[config.mk]
export PLATFORM = asap7
export DESIGN_NAME = flick_sequencer
export DESIGN_NICKNAME = d
export VERILOG_FILES = /design/src/rtl/flick_sequencer.sv
export SDC_FILE = /design/constraint.sdc
export NUM_CORES = 1
export LEC_CHECK = 0
export ABC_CLOCK_PERIOD_IN_PS = 270
export BUFFER_PORTS_ARGS = -buffer_cell BUFx3_ASAP7_75t_R
export CAP_MARGIN = 15
export CORE_MARGIN = 0.75
export CORE_UTILIZATION = 51
export CORNER = TC
export DETAILED_ROUTE_END_ITERATION = 10
export PLACE_DENSITY = 0.78
export REMOVE_ABC_BUFFERS = 1
export SYNTH_ARGS = -nofsm -noshare
export SYNTH_HDL_FRONTEND = slang
export SYNTH_SLANG_ARGS = --single-unit
[constraint.sdc]
# times in ps, capacitances in fF
create_clock -name clk -period 270 [get_ports clk]
set_input_delay 67.5 -clock clk [delete_from_list [all_inputs] [get_ports clk]]
set_output_delay 67.5 -clock clk [all_outputs]
set_load 5 [all_outputs]
[src/rtl/flick_sequencer.sv]
`timescale 1ns/1ps
// Front-end controller for the bound flasher: button conditioning,
// auto-replay, step pacing and run start/finish tracking from the LED bus.
module flick_sequencer #(
  parameter int DEBOUNCE_CYC   = 16,
  parameter int TICK_DIV       = 4,
  parameter int ARM_TIMEOUT    = 8,
  parameter int COOLDOWN_TICKS = 4,
  parameter int AUTO_GAP       = 32
) (
  input  logic        clk,
  input  logic        rst,
  input  logic        btn_raw,
  input  logic        auto_en,
  input  logic [15:0] leds_in,
  output logic        flick,
  output logic        step_en,
  output logic        busy,
  output logic        arm_err,
  output logic [7:0]  run_count
);

  localparam int DBW  = $clog2(DEBOUNCE_CYC);
  localparam int DVW  = (TICK_DIV > 1) ? $clog2(TICK_DIV) : 1;
  localparam int TMAX = (ARM_TIMEOUT > COOLDOWN_TICKS) ?
                        ARM_TIMEOUT : COOLDOWN_TICKS;
  localparam int TW   = $clog2(TMAX + 1);
  localparam int AW   = $clog2(AUTO_GAP + 1);

  typedef enum logic [1:0] {
    S_IDLE,
    S_ARM,
    S_RUN,
    S_COOL
  } state_t;

  state_t           r_state;
  logic             r_sync1;
  logic             r_sync2;
  logic             r_btn_db;
  logic             r_btn_prev;
  logic [DBW-1:0]   r_db_cnt;
  logic [DVW-1:0]   r_div;
  logic [TW-1:0]    r_tcnt;
  logic [AW-1:0]    r_auto_cnt;
  logic             r_flick;
  logic             r_busy;
  logic             r_arm_err;
  logic [7:0]       r_run_count;

  logic             w_tick;
  logic             w_press;
  logic             w_leds_on;
  logic             w_auto_fire;

  assign w_tick      = (r_div == DVW'(TICK_DIV - 1));
  assign w_press     = r_btn_db & ~r_btn_prev;
  assign w_leds_on   = |leds_in;
  assign w_auto_fire = auto_en & w_tick &
                       (r_auto_cnt == AW'(AUTO_GAP - 1));

  assign flick     = r_flick;
  assign step_en   = w_tick;
  assign busy      = r_busy;
  assign arm_err   = r_arm_err;
  assign run_count = r_run_count;

  // Any sample that agrees with the accepted level restarts the count.
  always_ff @(posedge clk) begin
    if (rst) begin
      r_sync1    <= 1'b0;
      r_sync2    <= 1'b0;
      r_btn_db   <= 1'b0;
      r_btn_prev <= 1'b0;
      r_db_cnt   <= '0;
    end else begin
      r_sync1    <= btn_raw;
      r_sync2    <= r_sync1;
      r_btn_prev <= r_btn_db;
      if (r_sync2 == r_btn_db) begin
        r_db_cnt <= '0;
      end else if (r_db_cnt == DBW'(DEBOUNCE_CYC - 1)) begin
        r_btn_db <= r_sync2;
        r_db_cnt <= '0;
      end else begin
        r_db_cnt <= r_db_cnt + 1'b1;
      end
    end
  end

  always_ff @(posedge clk) begin
    if (rst) begin
      r_div <= '0;
    end else if (w_tick) begin
      r_div <= '0;
    end else begin
      r_div <= r_div + 1'b1;
    end
  end

  always_ff @(posedge clk) begin
    if (rst) begin
      r_state     <= S_IDLE;
      r_flick     <= 1'b0;
      r_busy      <= 1'b0;
      r_arm_err   <= 1'b0;
      r_run_count <= '0;
      r_tcnt      <= '0;
      r_auto_cnt  <= '0;
    end else begin
      r_busy     <= (r_state != S_IDLE);
      r_flick    <= (r_state == S_ARM) |
                    ((r_state == S_RUN) & r_btn_db);
      r_auto_cnt <= '0;
      unique case (r_state)
        S_IDLE: begin
          if (w_press || w_auto_fire) begin
            r_state   <= S_ARM;
            r_tcnt    <= '0;
            r_arm_err <= 1'b0;
          end else if (auto_en) begin
            r_auto_cnt <= r_auto_cnt + AW'(w_tick);
          end
        end
        S_ARM: begin
          // LED activity wins even on the timeout tick.
          if (w_leds_on) begin
            r_state <= S_RUN;
          end else if (w_tick) begin
            if (r_tcnt == TW'(ARM_TIMEOUT - 1)) begin
              r_state   <= S_IDLE;
              r_arm_err <= 1'b1;
            end else begin
              r_tcnt <= r_tcnt + 1'b1;
            end
          end
        end
        S_RUN: begin
          if (!w_leds_on) begin
            r_state <= S_COOL;
            r_tcnt  <= '0;
            if (r_run_count != 8'hFF) begin
              r_run_count <= r_run_count + 1'b1;
            end
          end
        end
        S_COOL: begin
          if (w_tick) begin
            if (r_tcnt == TW'(COOLDOWN_TICKS - 1)) begin
              r_state <= S_IDLE;
            end else begin
              r_tcnt <= r_tcnt + 1'b1;
            end
          end
        end
        default: r_state <= S_IDLE;
      endcase
    end
  end

endmodule

# Yosys cells after proc, flatten, opt, wreduce, memory -nomap -nowiden

Index checks and enable logic that the tools add are counted.

Register bits: 33

Equality and inequality tests: 21
Multiplexer cells: 21
Reductions and logical operators: 13
Add/subtract/negate cells: 5
Bitwise logic cells: 10

Operators with widths:

| cell                                                                  | count |
|---|---|
| 4-bit two-way mux                                                     | 7 |
| 2-bit != test, second input constant                                  | 8 |
| 4-bit one-hot mux with 4 select lines                                 | 1 |
| 16-bit OR reduction                                                   | 1 |
| 2-bit two-way mux                                                     | 7 |
| 4-bit by 1-bit adder with 4-bit output, second input constant         | 2 |
| 8-bit by 1-bit adder with 8-bit output, second input constant         | 1 |
| 8-bit != test, second input constant                                  | 1 |
| 2-bit one-hot mux with 4 select lines                                 | 1 |
| 7-bit AND reduction                                                   | 1 |
| 6-bit by 1-bit adder with 6-bit output                                | 1 |
| 2-bit equality test, second input constant                            | 3 |
| 6-bit by 5-bit equality test with 1-bit output, second input constant | 1 |
| 6-bit AND reduction                                                   | 1 |
| 1-bit inverter                                                        | 5 |
| 5-bit AND reduction                                                   | 1 |
| 1-bit bitwise AND                                                     | 4 |
| 4-bit by 2-bit equality test with 1-bit output, second input constant | 1 |
| 4-bit by 3-bit equality test with 1-bit output, second input constant | 1 |
| 4-bit equality test, second input constant                            | 1 |
| 1-bit two-way mux                                                     | 4 |
| 2-bit nonzero test                                                    | 2 |
| 4-bit OR reduction                                                    | 1 |
| 3-bit by 2-bit != test with 1-bit output, second input constant       | 1 |
| 13 further kinds                                                      | 13 |

# Logic depth before layout (Yosys ltp)

Gate-level depths: netlist of run 1.

Depth in word-level cells: 6
Depth in mapped cells: 6

# Worst setup path before layout of run 1

Ideal clock, no wire load.

Path type: register to register
From: reg r_div[1]
To: reg r_tcnt[3]
Data required time: 263.6 ps
Arrival: 261.7 ps
Clock period less this slack: 268.1 ps
Stages on the path, launching flop included: 6
Path buffers: 0
Setup slack: 1.9 ps
Path through: DFFHQNx1 -> OR5x1 -> OR3x1 -> OA21x2 -> OR3x1 -> AO221x1

Cells in the longest elaborated chain, start to end: 6
Elaborated cells on any way between the ends: 8

Ends and longest elaborated chain:

| item                              | RTL line | source |
|---|---|---|
| from (decl)                       | 43       | `logic [DVW-1:0] r_div;` |
| from (signal assigned)            | 97       | `r_div <= r_div + 1'b1;` |
| 2-bit equality test (*)           | 56       | `assign w_tick = (r_div == DVW'(TICK_DIV - 1));` |
| 1-bit bitwise AND (2 in a row)    | 59       | `assign w_auto_fire = auto_en & w_tick &` |
| 1-bit logical OR                  | 117      | `if (w_press \|\| w_auto_fire) begin` |
| 2-bit != test (no line)           | --       |  |
| 7-bit AND reduction (no line) (*) | --       |  |
| to (signal assigned)              | 134      | `r_tcnt <= r_tcnt + 1'b1;` |
| to (signal assigned)              | 152      | `r_tcnt <= r_tcnt + 1'b1;` |
| to (decl)                         | 44       | `logic [TW-1:0] r_tcnt;` |

Mark *: on every way between the ends. The rest lies on a longest branch, timed or not.
A chain may end at the register's enable or synchronous reset.

# Worst setup path in the final report of run 1

From: reg r_run_count[2] (netlist: run_count[2])
To: reg r_run_count[3] (netlist: run_count[3])

Cells in the longest elaborated chain, start to end: 2
Elaborated cells on any way between the ends: 3

Ends and longest elaborated chain:

| item                                                                                           | RTL line | source |
|---|---|---|
| from (decl)                                                                                    | 49       | `logic [7:0] r_run_count;` |
| from (signal assigned)                                                                         | 143      | `r_run_count <= r_run_count + 1'b1;` |
| parallel branches: the longest is 2 deep, another holds 8-bit by 1-bit adder with 8-bit output | --       |  |

Several ways; the timed one is not identified.

==> results.txt, run 1 <==
* Status: completed
- The detailed router finished its first iteration with 46 violations.
* Num Clock Sinks: 33
* Weighted congestion reported at the end of routability-driven placement: 0.5387
* Clock buffer count from CTS: 5
- Worst path bufs/invs: 0
- Area leader, netlist: DFFHQNx1
- Of the synthesized area, sequential elements account for 0.3969.
- After detailed routing, the number of vias per cell comes to 6.229.
- Post-DRT Antenna Nets: 0
- Most frequently used cell type in the post-synthesis netlist: DFFHQNx1
* Site row count: 25
* Die width: 8.395 um
* Final design area excluding fillers: 31.48 um2
- XOR/XNOR share of the synthesized area: 0.05292
* Worst Setup Path Type: reg2reg
- Switching Share: 0.3396
- For this run, the leading register cell type out of synthesis is DFFHQNx1.
- The share of total power dissipated in sequential elements is 0.405.
- Worst-path cell chain: OR4x1 > OR5x1 > AND5x2 > XNOR2x2 > AND2x2
- In the final layout, the multi-input gates occupy 13.46 um2.
* Yosys warnings: 1
* Number of fill cells in the layout: 233
* Final number of setup-violating endpoints: 0
- For the worst setup path, the data required time is 312 ps.
* Synthesized instance count: 188
- The placed instances occupy a cell area of 30.08 um2.
- In the post-synthesis netlist, the biggest area contributors are DFFHQNx1 40%, INVx1 4.7%, AND3x1 4.3%, NAND2x1 4.3%, NOR2x1 4.3%.
- In this run the power spent charging and discharging nets is 0.1396 mW.
- Combinational family with the most area after synthesis: simple AND/OR/NAND/NOR gates
- For this run, asynchronously set or reset flops after synthesis account for 0.
- The worst setup path is captured at a flop.
- Final count of pins violating max slew: 0
- Synthesized area per cell: 0.1290 um2
- Total power after layout: 0.4109 mW
- Area enclosed by the die boundary: 70.48 um2
* Core Area: 46.29 um2
- Critical path startpoint category: flop
- The commonest cells after synthesis are 33 x DFFHQNx1, 26 x INVx1.
- At the later pin of the worst-skew pair, clock insertion delay measures 52 ps.
* Fmax: 3735 MHz
- Router iterations before antenna repair: 2
* Final #Nets: 266
- After clock tree synthesis, the flow added hold-fix buffers numbering 0.
- Critical path's top delay family: simple AND/OR/NAND/NOR gates
* Portion of total power attributed to combinational logic: 0.377
- Footprint of the flip-flops and latches: 9.623 um2
- Share of cells above drive strength 1: 0.4089
- Across the routed clock network, the largest skew measured is 4.510 ps.
* Maximum resistive drop on vdd: 0.003198 V
- After clock tree synthesis, the clock-pin slew on the worst setup and hold paths is 34 ps.
- Slew margin rel.: 0.8211
- Period minus WS final: 267.8 ps
* Max-cap violation count: 0
* Area growth from synthesis to layout: 29.82%
- Crit share post-route: 0.9917
- Estimated wirelength of the detail-placed design: 332.7 um
* Register-to-register setup slack: 2 ps
* Tightest Pin Transition: 57.25 ps
- For the worst setup path, the data arrival time is 310 ps.
- Crit-path slowest cell: DFFHQNx1
- No sink is reached through more buffers than the 2 on the longest clock path.
- TritonCTS built the clock tree.
* CTS H-tree depth: 2
- GRT Residual Overflow: 0
* Vias in the first global route: 1740
* Global Route Usage Sum: 0.08191
- # port buffers: 31
* Routed wire length: 444 um
- Drc violations: 0
- In this run the count of I/O pins placed on the die edge is 32.
- Number of distinct library cell variants in the gate-level netlist after synthesis: 28
- The number of antenna diodes in the final layout is 0.
- Final routed wire length divided by cell count: 1.495 um
* Share of the synthesized area in compound gates (AO/OA/AOI/OAI): 0.1509
* Leakage power total: 31.05 nW
* Delay contributed by the slowest stage of the critical path: 62 ps
* Adder-cell area share of the yosys netlist: 0
- For this configuration, the core starts out at a cell density of 0.5238.
- Synthesized-area fraction occupied by and/or/nand/nor cells: 0.3403
* Power Density: 13050 nW/um2
- Setup tns final: 0 ps
- Global-route wire length before repair: 729 um
- Of the total power, the clock network draws 0.218.
- Largest fanout on the critical path: 4
- Worst min-delay path category: in2reg
- Of the post-synthesis cell area, the dominant cell type holds 0.3969.
- Entering global routing, the biggest net connects 20 pins.
- Clock root cell: BUFx2
- The mapped netlist covers 24.25 um2.
* Cell-internal power: 0.2713 mW
* Total count of hold-check failures in the final report: 0
* Flops & latches, synth: 33
- Across all layers, the routed design uses 1850 vias.
* Die Height: 8.395 um
per-stage QoR:
| stage | utilization | setup slack (ps) | cells | hold slack [ps] |
|---|---|---|---|---|
| 2_1_floorplan | - | -8.868 | 184 | 47.69 |
| 3_3_place_gp | 0.6498 | -4.295 | 286 | 48.87 |
| 3_5_place_dp | 0.6498 | -6.128 | 286 | 49.72 |
| 4_1_cts | 0.6715 | 0.8684 | 296 | 25.21 |
| 5_1_grt | 0.6800 | -2.353 | 297 | 23.01 |
| 6_report | 0.6800 | 2.240 | 297 | 26.71 |
power groups by stage:
stage | clock network (mW) | logic, mW | registers [mW]
finish | 0.0896 | 0.155 | 0.166
global route | 0.0944 | 0.161 | 0.167
CTS | 0.0904 | 0.148 | 0.166
detailed placement | 0 | 0.138 | 0.173
global placement | 0 | 0.138 | 0.173
floorplan | 0 | 0.0974 | 0.176
timing repair:
item,in CTS,in global routing
pin swaps,1,3
cloned,0,0
setup endpoints to repair,2,7
setup buffers,2,1
resized for setup,3,4
path summary, 6_finish.rpt:
path                                           startpoint                         to  cells past startpoint
worst max-delay path            run_count[2]$_SDFFE_PP0P_  run_count[3]$_SDFFE_PP0P_                      5
worst min-delay path                              btn_raw         r_sync1$_SDFF_PP0_                      2
worst max register to register  run_count[2]$_SDFFE_PP0P_  run_count[3]$_SDFFE_PP0P_                      5
worst min register to register         r_sync1$_SDFF_PP0_         r_sync2$_SDFF_PP0_                      1
logic make-up after synthesis:
logic type	count (synthesis)
xor+xnor	8
flops	33
compound gates	29
simple gates	88
buf+inv	30
layout by cell type (no fill, tap or decap), types with 2 or more instances in the layout:
master    netlist  routed
AND2x2          9       9
OR3x1          12      12
AND4x1          8       8
BUFx2           4       5
XNOR2x2         5       5
INVx1          26      25
INVx3           0       2
BUFx3           0      51
AND5x1          6       5
AND3x1         12      12
NAND2x1        12      12
OR4x1           7       7
AOI21x1         2       2
BUFx6f          0       4
OR2x2           6       5
AO21x1          4       4
OAI21x1         4       4
OA31x2          2       2
NOR2x1         12      12
AO221x1         2       2
DFFHQNx1       33      33
OA21x2          6       6
OR5x1           3       3
OA211x2         4       4
XOR2x2          3       3
routing by layer:
| metal | up-vias | routed length (um) | GRT usage |
|---|---|---|---|
| M7 | - | 0 | 0 |
| M1 | 776 | - | - |
| M5 | 0 | 7 | 0.02021 |
| M2 | 955 | 183 | 0.1951 |
| M4 | 11 | 48 | 0.03548 |
| M3 | 108 | 204 | 0.1494 |
| M6 | 0 | 0 | 0 |
cell type report:
type / instances / area share
repair buffers: 55 / 0.1603
well taps: 50 / 0.04632
flip-flops and latches: 33 / 0.3057
clock inverters: 2 / 0.004632
multi-input cells: 125 / 0.4275
clock buffers: 6 / 0.01806
inverters: 26 / 0.03752
registers in the layout, summed over array words and instances (netlist names), 2 cells and up:
signal and count:
r_db_cnt 4, run_count 8, r_tcnt 4, r_state 2, r_div 2, r_auto_cnt 6
Power figures use the tool's default switching activity.
==> run 2, diff against run 1 <==
--- a/config.mk
+++ b/config.mk
@@ -6,7 +6,7 @@
 export NUM_CORES = 1
 export LEC_CHECK = 0
 export ABC_CLOCK_PERIOD_IN_PS = 270
-export BUFFER_PORTS_ARGS = -buffer_cell BUFx3_ASAP7_75t_R
+export BUFFER_PORTS_ARGS = -buffer_cell BUFx2_ASAP7_75t_R
 export CAP_MARGIN = 15
 export CORE_MARGIN = 0.75
 export CORE_UTILIZATION = 51
==> run 2 against run 1 <==
Largest cell class unchanged. Worst setup slack improved by 1.2 ps. First-iteration DRC count fell by 52%. Sequential power barely moved. Largest power group unchanged. Utilization shrank 0.47 points.
==> results.txt, run 2 (synthesis gave the netlist of run 1 again) <==
- Largest net degree at the start of global routing: 13 (was 20)
- The total detailed-routing wirelength was 466 um (was 444 um).
- Hold-critical path depth: 2 (unchanged)
* Slew margin rel.: 0.8182 (was 0.8211)
- The count of nets left with antenna violations after detail routing came to 0 (unchanged).
* Largest fanout on the critical path: 6 (was 4)
* Arrival @ worst endpoint: 318 ps (was 310 ps)
- The sum of overflow across all layers after global routing was 0 (unchanged).
- Core utilization of the finished layout: 0.6753 (was 0.6800)
- Total count of hold-check failures in the final report: 0 (unchanged)
- The CTS tree is built (unchanged).
* Crit path capture type: flop (unchanged)
* Iteration-0 DRC Markers: 22 (was 46)
- The number of antenna diodes came to 0 (unchanged).
* Global Route Usage Sum: 0.08892 (was 0.08191)
* Area enclosed by the die boundary: 70.48 um2 (unchanged)
- Register-to-register setup slack: 3 ps (was 2 ps)
- The clock-pin slew reported for the worst setup and hold paths after clock tree synthesis came to 33 ps (was 34 ps).
* Power Density: 12950 nW/um2 (was 13050 nW/um2)
- The post-layout total power is 0.4048 mW (was 0.4109 mW).
* Setup tns final: 0 ps (unchanged)
- The combinational fraction of design power came to 0.369 (was 0.377).
- CTS H-tree depth: 2 (unchanged)
- The half-perimeter wire length after detailed placement is 359.5 um (was 332.7 um).
* Top library cells by usage in the layout, fill and taps aside: 35 x BUFx2, 33 x DFFHQNx1, 27 x BUFx3 (was 51 x BUFx3, 33 x DFFHQNx1, 25 x INVx1)
* Final number of setup-violating endpoints: 0 (unchanged)
- Num Clock Sinks: 33 (unchanged)
- FF-to-FF path depth: 5 (unchanged)
* Drc violations: 0 (unchanged)
* Initial core utilization: 0.5238 (unchanged)
* Hold EP: r_sync1$_SDFF_PP0_ (unchanged)
- The most common cell after layout, fill and taps aside was BUFx2 (was BUFx3).
* Weighted congestion reported at the end of routability-driven placement: 0.5323 (was 0.5387)
- Largest register FFs: 8 (unchanged)
- Final count of pins violating max slew: 0 (unchanged)
* Final #Nets: 270 (was 266)
* Final routed wire length divided by cell count: 1.548 um (was 1.495 um)
- The latest clock arrival within the worst-skew pair came to 53 ps (was 52 ps).
- # port buffers: 31 (unchanged)
* Critical R2R Capture: r_tcnt[2]$_SDFFE_PP0P_ (was run_count[3]$_SDFFE_PP0P_)
- The largest buffer count on any clock path is 2 (unchanged).
- The number of global-route vias before repair came to 1855 (was 1740).
* Die width: 8.395 um (unchanged)
- The reported leakage power came to 29.99 nW (was 31.05 nW).
* # IOs: 32 (unchanged)
- The number of violations of the max-capacitance limit came to 0 (unchanged).
- Setup repair after global routing missed its margin: yes
* Router iterations before antenna repair: 4 (was 2)
- The area of the core region was 46.29 um2 (unchanged).
- The total via count in the routed design was 1939 (was 1850).
* Cell-internal power: 0.2663 mW (was 0.2713 mW)
- Global-route wire length before repair: 781 um (was 729 um)
- Worst Setup Path Type: reg2reg (unchanged)
- The fraction of layout cells with a size suffix above 1 came to 0.4183 (was 0.4089).
- Required time of the critical path: 321 ps (was 312 ps)
- The startpoint kind of the worst setup timing path was a flop (unchanged).
- The slew at the pin closest to its max-slew limit was 58.16 ps (was 57.25 ps).
- The start point of the worst hold path is btn_raw (unchanged).
- Status: completed (unchanged).
* Worst slack on hold paths: 27.66 ps (was 26.71 ps)
- Clock buffer count from CTS: 5 (unchanged)
- Period minus WS final: 266.6 ps (was 267.8 ps)
* Switch Pwr: 0.1385 mW (was 0.1396 mW)
- Clock share of power: 0.221 (was 0.218)
* Clock Skews: 5.386 ps (was 4.510 ps)
- The period utilization was 0.9873 (was 0.9917).
- The clock root buffer master is BUFx2 (unchanged).
- Via density per instance: 6.442 (was 6.229)
- The area growth from synthesis to layout was 28.92% (was 29.82%).
* R2r startpoint: r_div[1]$_SDFF_PP0_ (was run_count[2]$_SDFFE_PP0P_)
- The y dimension of the die is 8.395 um (unchanged).
- Switching Share: 0.3420 (was 0.3396)
* Site row count: 25 (unchanged)
- The class of the tightest hold or removal check is in2reg (unchanged).
- The highest achievable clock rate was 3751 MHz (was 3735 MHz).
- The maximum vdd ir drop came to 0.003276 V (was 0.003198 V).
* Sequential power share: 0.410 (was 0.405)
## run 2: cell types whose count changed in the layout (fill, tap and decap cells not counted)
cell and change:
INVx4 -1, BUFx3 -24, INVx3 +1, BUFx6f -2, BUFx2 +30
## run 2: metrics by stage
step,area (um2),cells,setup slack (ps)
2_1_floorplan,23.95,184,-8.868
3_3_place_gp,29.66,287,-6.523
3_5_place_dp,29.66,287,-5.604
4_1_cts,30.62,297,2.117
5_1_grt,31.26,301,-3.325
6_report,31.26,301,3.422
## run 2: metal layers
layer	vias up	GRT usage	routed length (um)
M7	-	0	0
M4	16	0.04149	50
M2	1029	0.1899	179
M3	110	0.1727	223
M1	784	-	-
M5	0	0.03032	13
M6	0	0	0
## run 2: worst max-delay path, stage by stage, from the launching register on
cell      delay, ps
DFFHQNx1         59
OR5x1            55
OR3x1            42
OA21x2           38
OR3x1            39
AO221x1          33
## run 2: layout make-up
type	instances	area (um2)
clock buffers	6	0.5686
clock inverters	2	0.1458
fillers	247	15.03
inverters	26	1.166
multi-input cells	125	13.46
flip-flops and latches	33	9.623
well taps	50	1.458
repair buffers	59	4.841
## run 2: power by group through the flow
stage                     sequential [mW]  combinational [mW]  clock (mW)
after global routing                0.166               0.157      0.0944
after global placement              0.172               0.136           0
final                               0.166               0.149      0.0895
after detailed placement            0.172               0.136           0
after floorplan                     0.176              0.0974           0
after CTS                           0.166               0.137      0.0906
## run 2: worst max path at each step
stage	cells past startpoint	startpoint	endpoint	slack (ps)
floorplan	5	r_state[0]$_SDFFE_PP0P_	r_tcnt[0]$_SDFFE_PP0P_	-9
global placement	6	leds_in[13]	r_tcnt[0]$_SDFFE_PP0P_	-7
detailed placement	6	leds_in[13]	r_tcnt[0]$_SDFFE_PP0P_	-6
CTS	4	r_div[1]$_SDFF_PP0_	step_en	2
global route	5	r_div[1]$_SDFF_PP0_	r_tcnt[2]$_SDFFE_PP0P_	-3
finish	5	r_div[1]$_SDFF_PP0_	r_tcnt[2]$_SDFFE_PP0P_	3
## run 2: repair_timing
| action | 4_1_cts | 5_1_grt |
|---|---|---|
| pin swaps | 0 | 6 |
| setup buffers | 2 | 4 |
| setup endpoints to repair | 1 | 4 |
| hold buffers | 0 | 0 |
| gates resized for setup | 4 | 3 |
==> run 3, diff against run 2 <==
--- a/config.mk
+++ b/config.mk
@@ -5,11 +5,12 @@
 export SDC_FILE = /design/constraint.sdc
 export NUM_CORES = 1
 export LEC_CHECK = 0
+export ABC_AREA = 1
 export ABC_CLOCK_PERIOD_IN_PS = 270
 export BUFFER_PORTS_ARGS = -buffer_cell BUFx2_ASAP7_75t_R
 export CAP_MARGIN = 15
 export CORE_MARGIN = 0.75
-export CORE_UTILIZATION = 51
+export CORE_UTILIZATION = 52
 export CORNER = TC
 export DETAILED_ROUTE_END_ITERATION = 10
 export PLACE_DENSITY = 0.78
==> run 3 against run 2 <==
Critical path depth decreased by 2. Via count decreased by 5.7%. Combinational power decreased by 88%. Worst hold slack improved by 1.7 ps.
==> results.txt, run 3 <==
- The sum of negative setup slack is 0 ps (unchanged).
- Post-DRT Antenna Nets: 0 (unchanged)
- The total die area came to 79.37 um2 (was 70.48 um2).
- The most frequently used flop master after synthesis was DFFHQNx1 (unchanged).
- Clock Skews: 5.632 ps (was 5.386 ps)
* Total count of hold-check failures in the final report: 0 (unchanged)
- Vias in the first global route: 1765 (was 1855)
- The wire length per cell after detailed routing was 1.275 um (was 1.548 um).
- The period utilization is 0.9653 (was 0.9873).
- Global-route wire length before repair: 729 um (was 781 um)
- CTS H-tree depth: 2 (unchanged)
- The width of the chip was 8.909 um (was 8.395 um).
- The CTS tree is built (unchanged).
* GRT Residual Overflow: 0 (unchanged)
- The endpoint required time on the critical path is 203 ps (was 321 ps).
* Yosys warnings: 1 (unchanged)
- Maximum resistive drop on vdd: 0.003334 V (was 0.003276 V)
- The total routed wire length on the M2 layer is 171 um (was 179 um).
* Number of distinct library cell variants in the gate-level netlist after synthesis: 28 (unchanged)
- Synthesized instance count: 226 (was 188)
- The final cell count without fillers was 331 (was 301).
- Sequential area share after synthesis: 0.3371 (was 0.3969)
- Weighted congestion reported at the end of routability-driven placement: 0.5142 (was 0.5323)
- The async set-or-reset flop fraction in the synthesized netlist was 0 (unchanged).
- The most common cell after layout, fill and taps aside was BUFx2 (unchanged).
* Area leader, netlist: DFFHQNx1 (unchanged)
* Slew margin rel.: 0.7745 (was 0.8182)
- The slew at the pin closest to its max-slew limit is 72.15 ps (was 58.16 ps).
- The flip-flop count of the largest register, all copies and words added is 8 (unchanged).
- The fraction of layout cells with a size suffix above 1 was 0.3357 (was 0.4183).
- Router iterations before antenna repair: 2 (was 4)
- Clock Pin Slew Worst Setup and Hold Paths: 37 ps (was 33 ps)
* Yosys top cell area share: 0.3371 (was 0.3969)
- Period minus WS final: 260.6 ps (was 266.6 ps)
* Number of instances in the placed design: 322 (was 287)
- Post_cts resized: 0 (was 4)
- The half-perimeter wire length after detailed placement is 344.2 um (was 359.5 um).
- Arrival @ worst endpoint: 193 ps (was 318 ps)
- Top library cells by usage in the layout, fill and taps aside: 36 x BUFx2, 33 x INVx1, 33 x DFFHQNx1 (was 35 x BUFx2, 33 x DFFHQNx1, 27 x BUFx3)
* Synth top area cells: DFFHQNx1 34%, NOR2x1 9.2%, AOI21x1 8.2%, NAND2x1 8.0%, OAI21x1 6.1% (was DFFHQNx1 40%, INVx1 4.7%, AND3x1 4.3%, NAND2x1 4.3%, NOR2x1 4.3%)
- The clock buffer count from CTS was 5 (unchanged).
* Netlist area before placement: 28.55 um2 (was 24.25 um2)
* Max-cap violation count: 0 (unchanged)
- Setup repair after global routing missed its margin: no (was yes).
* Final count of pins violating max slew: 0 (unchanged)
- The DRC violations left was 0 (unchanged).
- Top cells by count, synth: 33 x DFFHQNx1, 33 x INVx1, 30 x NOR2x1 (was 33 x DFFHQNx1, 26 x INVx1)
- Worst min-delay path category: in2reg (unchanged)
- The y dimension of the die is 8.909 um (was 8.395 um).
- The setup violation total in the final timing report is 0 (unchanged).
* Post-detailed-placement cell area: 33.33 um2 (was 29.66 um2)
* Power Density: 8110 nW/um2 (was 12950 nW/um2)
- The synthesized area divided by synthesized cell count is 0.1263 um2 (was 0.1290 um2).
- The number of standard-cell rows in the floorplan was 27 (was 25).
- Final design area excluding fillers: 34.45 um2 (was 31.26 um2)
* Core Area: 53.93 um2 (was 46.29 um2)
* Iteration-0 DRC Markers: 11 (was 22)
- The number of top-level design ports is 32 (unchanged).
- The critical path class is reg2out (was reg2reg).
- The clock root buffer master was BUFx2 (unchanged).
- Inserted Diodes: 0 (unchanged)
* Source-to-sink clock delay at the later pin of the worst-skew pair: 53 ps (about the same)
- The total via count in the routed design was 1828 (was 1939).
- Fmax: 3837 MHz (was 3751 MHz)
- Number of fill cells in the layout: 301 (was 247)
- The reported leakage power was 32.74 nW (was 29.99 nW).
- Final #Nets: 296 (was 270)
* Largest net degree at the start of global routing: 13 (unchanged)
- Global Route Usage Sum: 0.07260 (was 0.08892)
- Status: completed (unchanged).
- The highest net fanout along the worst path came to 4 (was 6).
* # port buffers: 31 (unchanged)
- The M4 routed wirelength was 44 um (was 50 um).
- The number of clock sinks came to 33 (unchanged).
- Flops & latches, synth: 33 (unchanged)
* Routed wire length: 422 um (was 466 um)
- Crit path capture type: output port (was flop)
* Via density per instance: 5.523 (was 6.442)
- The startpoint kind of the worst setup timing path is a flop (unchanged).
* Wire length on M3: 198 um (was 223 um)
- The largest buffer count on any clock path was 2 (unchanged).
- Initial core utilization: 0.5293 (was 0.5238)
* Area growth from synthesis to layout: 20.68% (was 28.92%)
## run 3: per-layer routing
metal / GRT usage / up-vias / share of wire
M7: 0 / - / 0
M6: 0 / 0 / 0
M5: 0.01982 / 0 / 0.017
M4: 0.03416 / 11 / 0.10
M3: 0.1443 / 64 / 0.47
M2: 0.1552 / 939 / 0.41
M1: - / 814 / -
## run 3: area by class of cell
cell class	instances	area (um2)	area share
clock inverters	2	0.1750	0.005078
multi-input cells	153	16.81	0.4879
flip-flops and latches	33	9.623	0.2793
well taps	54	1.575	0.04570
repair buffers	48	3.864	0.1121
inverters	35	1.604	0.04655
clock buffers	6	0.8019	0.02328
## run 3: worst paths after layout
| kind | startpoint | endpoint | slack, ps | cells after the start |
|---|---|---|---|---|
| setup / recovery | run_count[0]$_SDFFE_PP0P_ | run_count[0] | 9 | 3 |
| hold / removal | btn_raw | r_sync1$_SDFF_PP0_ | 29 | 2 |
| setup reg to reg | r_state[0]$_SDFFE_PP0P_ | r_tcnt[1]$_SDFFE_PP0P_ | 12 | 7 |
| hold reg to reg | r_sync1$_SDFF_PP0_ | r_sync2$_SDFF_PP0_ | 49 | 1 |
## run 3: report_power, final
group	switching [mW]	total, mW	internal [mW]	leakage (nW)
sequential	0.00154	0.147	0.145	7.25
clock	0.0561	0.116	0.0595	1.26
combinational	0.00887	0.0173	0.00838	24.2
## run 3: worst max-delay path: stages, from the launching register on
cell,delay [ps]
DFFHQNx1,65
BUFx3,29
INVx1,15
BUFx2,30
## run 3: metrics by stage
| step | power [mW] | worst slack, ps | hold slack (ps) | utilization |
|---|---|---|---|---|
| 2_1_floorplan | 0.1607 | 5.892 | 47.69 | - |
| 4_1_cts | 0.2808 | 8.028 | 28.18 | 0.6361 |
| 3_3_place_gp | 0.1703 | 8.359 | 49.25 | 0.6180 |
| 5_1_grt | 0.2862 | 0.06667 | 24.93 | 0.6388 |
| 3_5_place_dp | 0.1705 | 7.019 | 50.16 | 0.6180 |
| 6_report | 0.2794 | 9.362 | 29.32 | 0.6388 |
## run 3: repair_timing
action	4_1_cts	5_1_grt
hold buffers	0	0
endpoints found under the hold margin	0	0
setup buffers	0	1
endpoints found under the setup margin	0	4
## run 3: logic make-up (layout without fill, tap and decap cells)
logic type | count (synthesis) | after routing | synth area share
AOI/OAI and AO/OA | 48 | 48 | 0.1915
xor gates and xnor gates | 6 | 6 | 0.03371
buffers and inverters | 40 | 91 | 0.07406
DFF | 33 | 33 | 0.3371
and+or+nand+nor | 99 | 99 | 0.3636
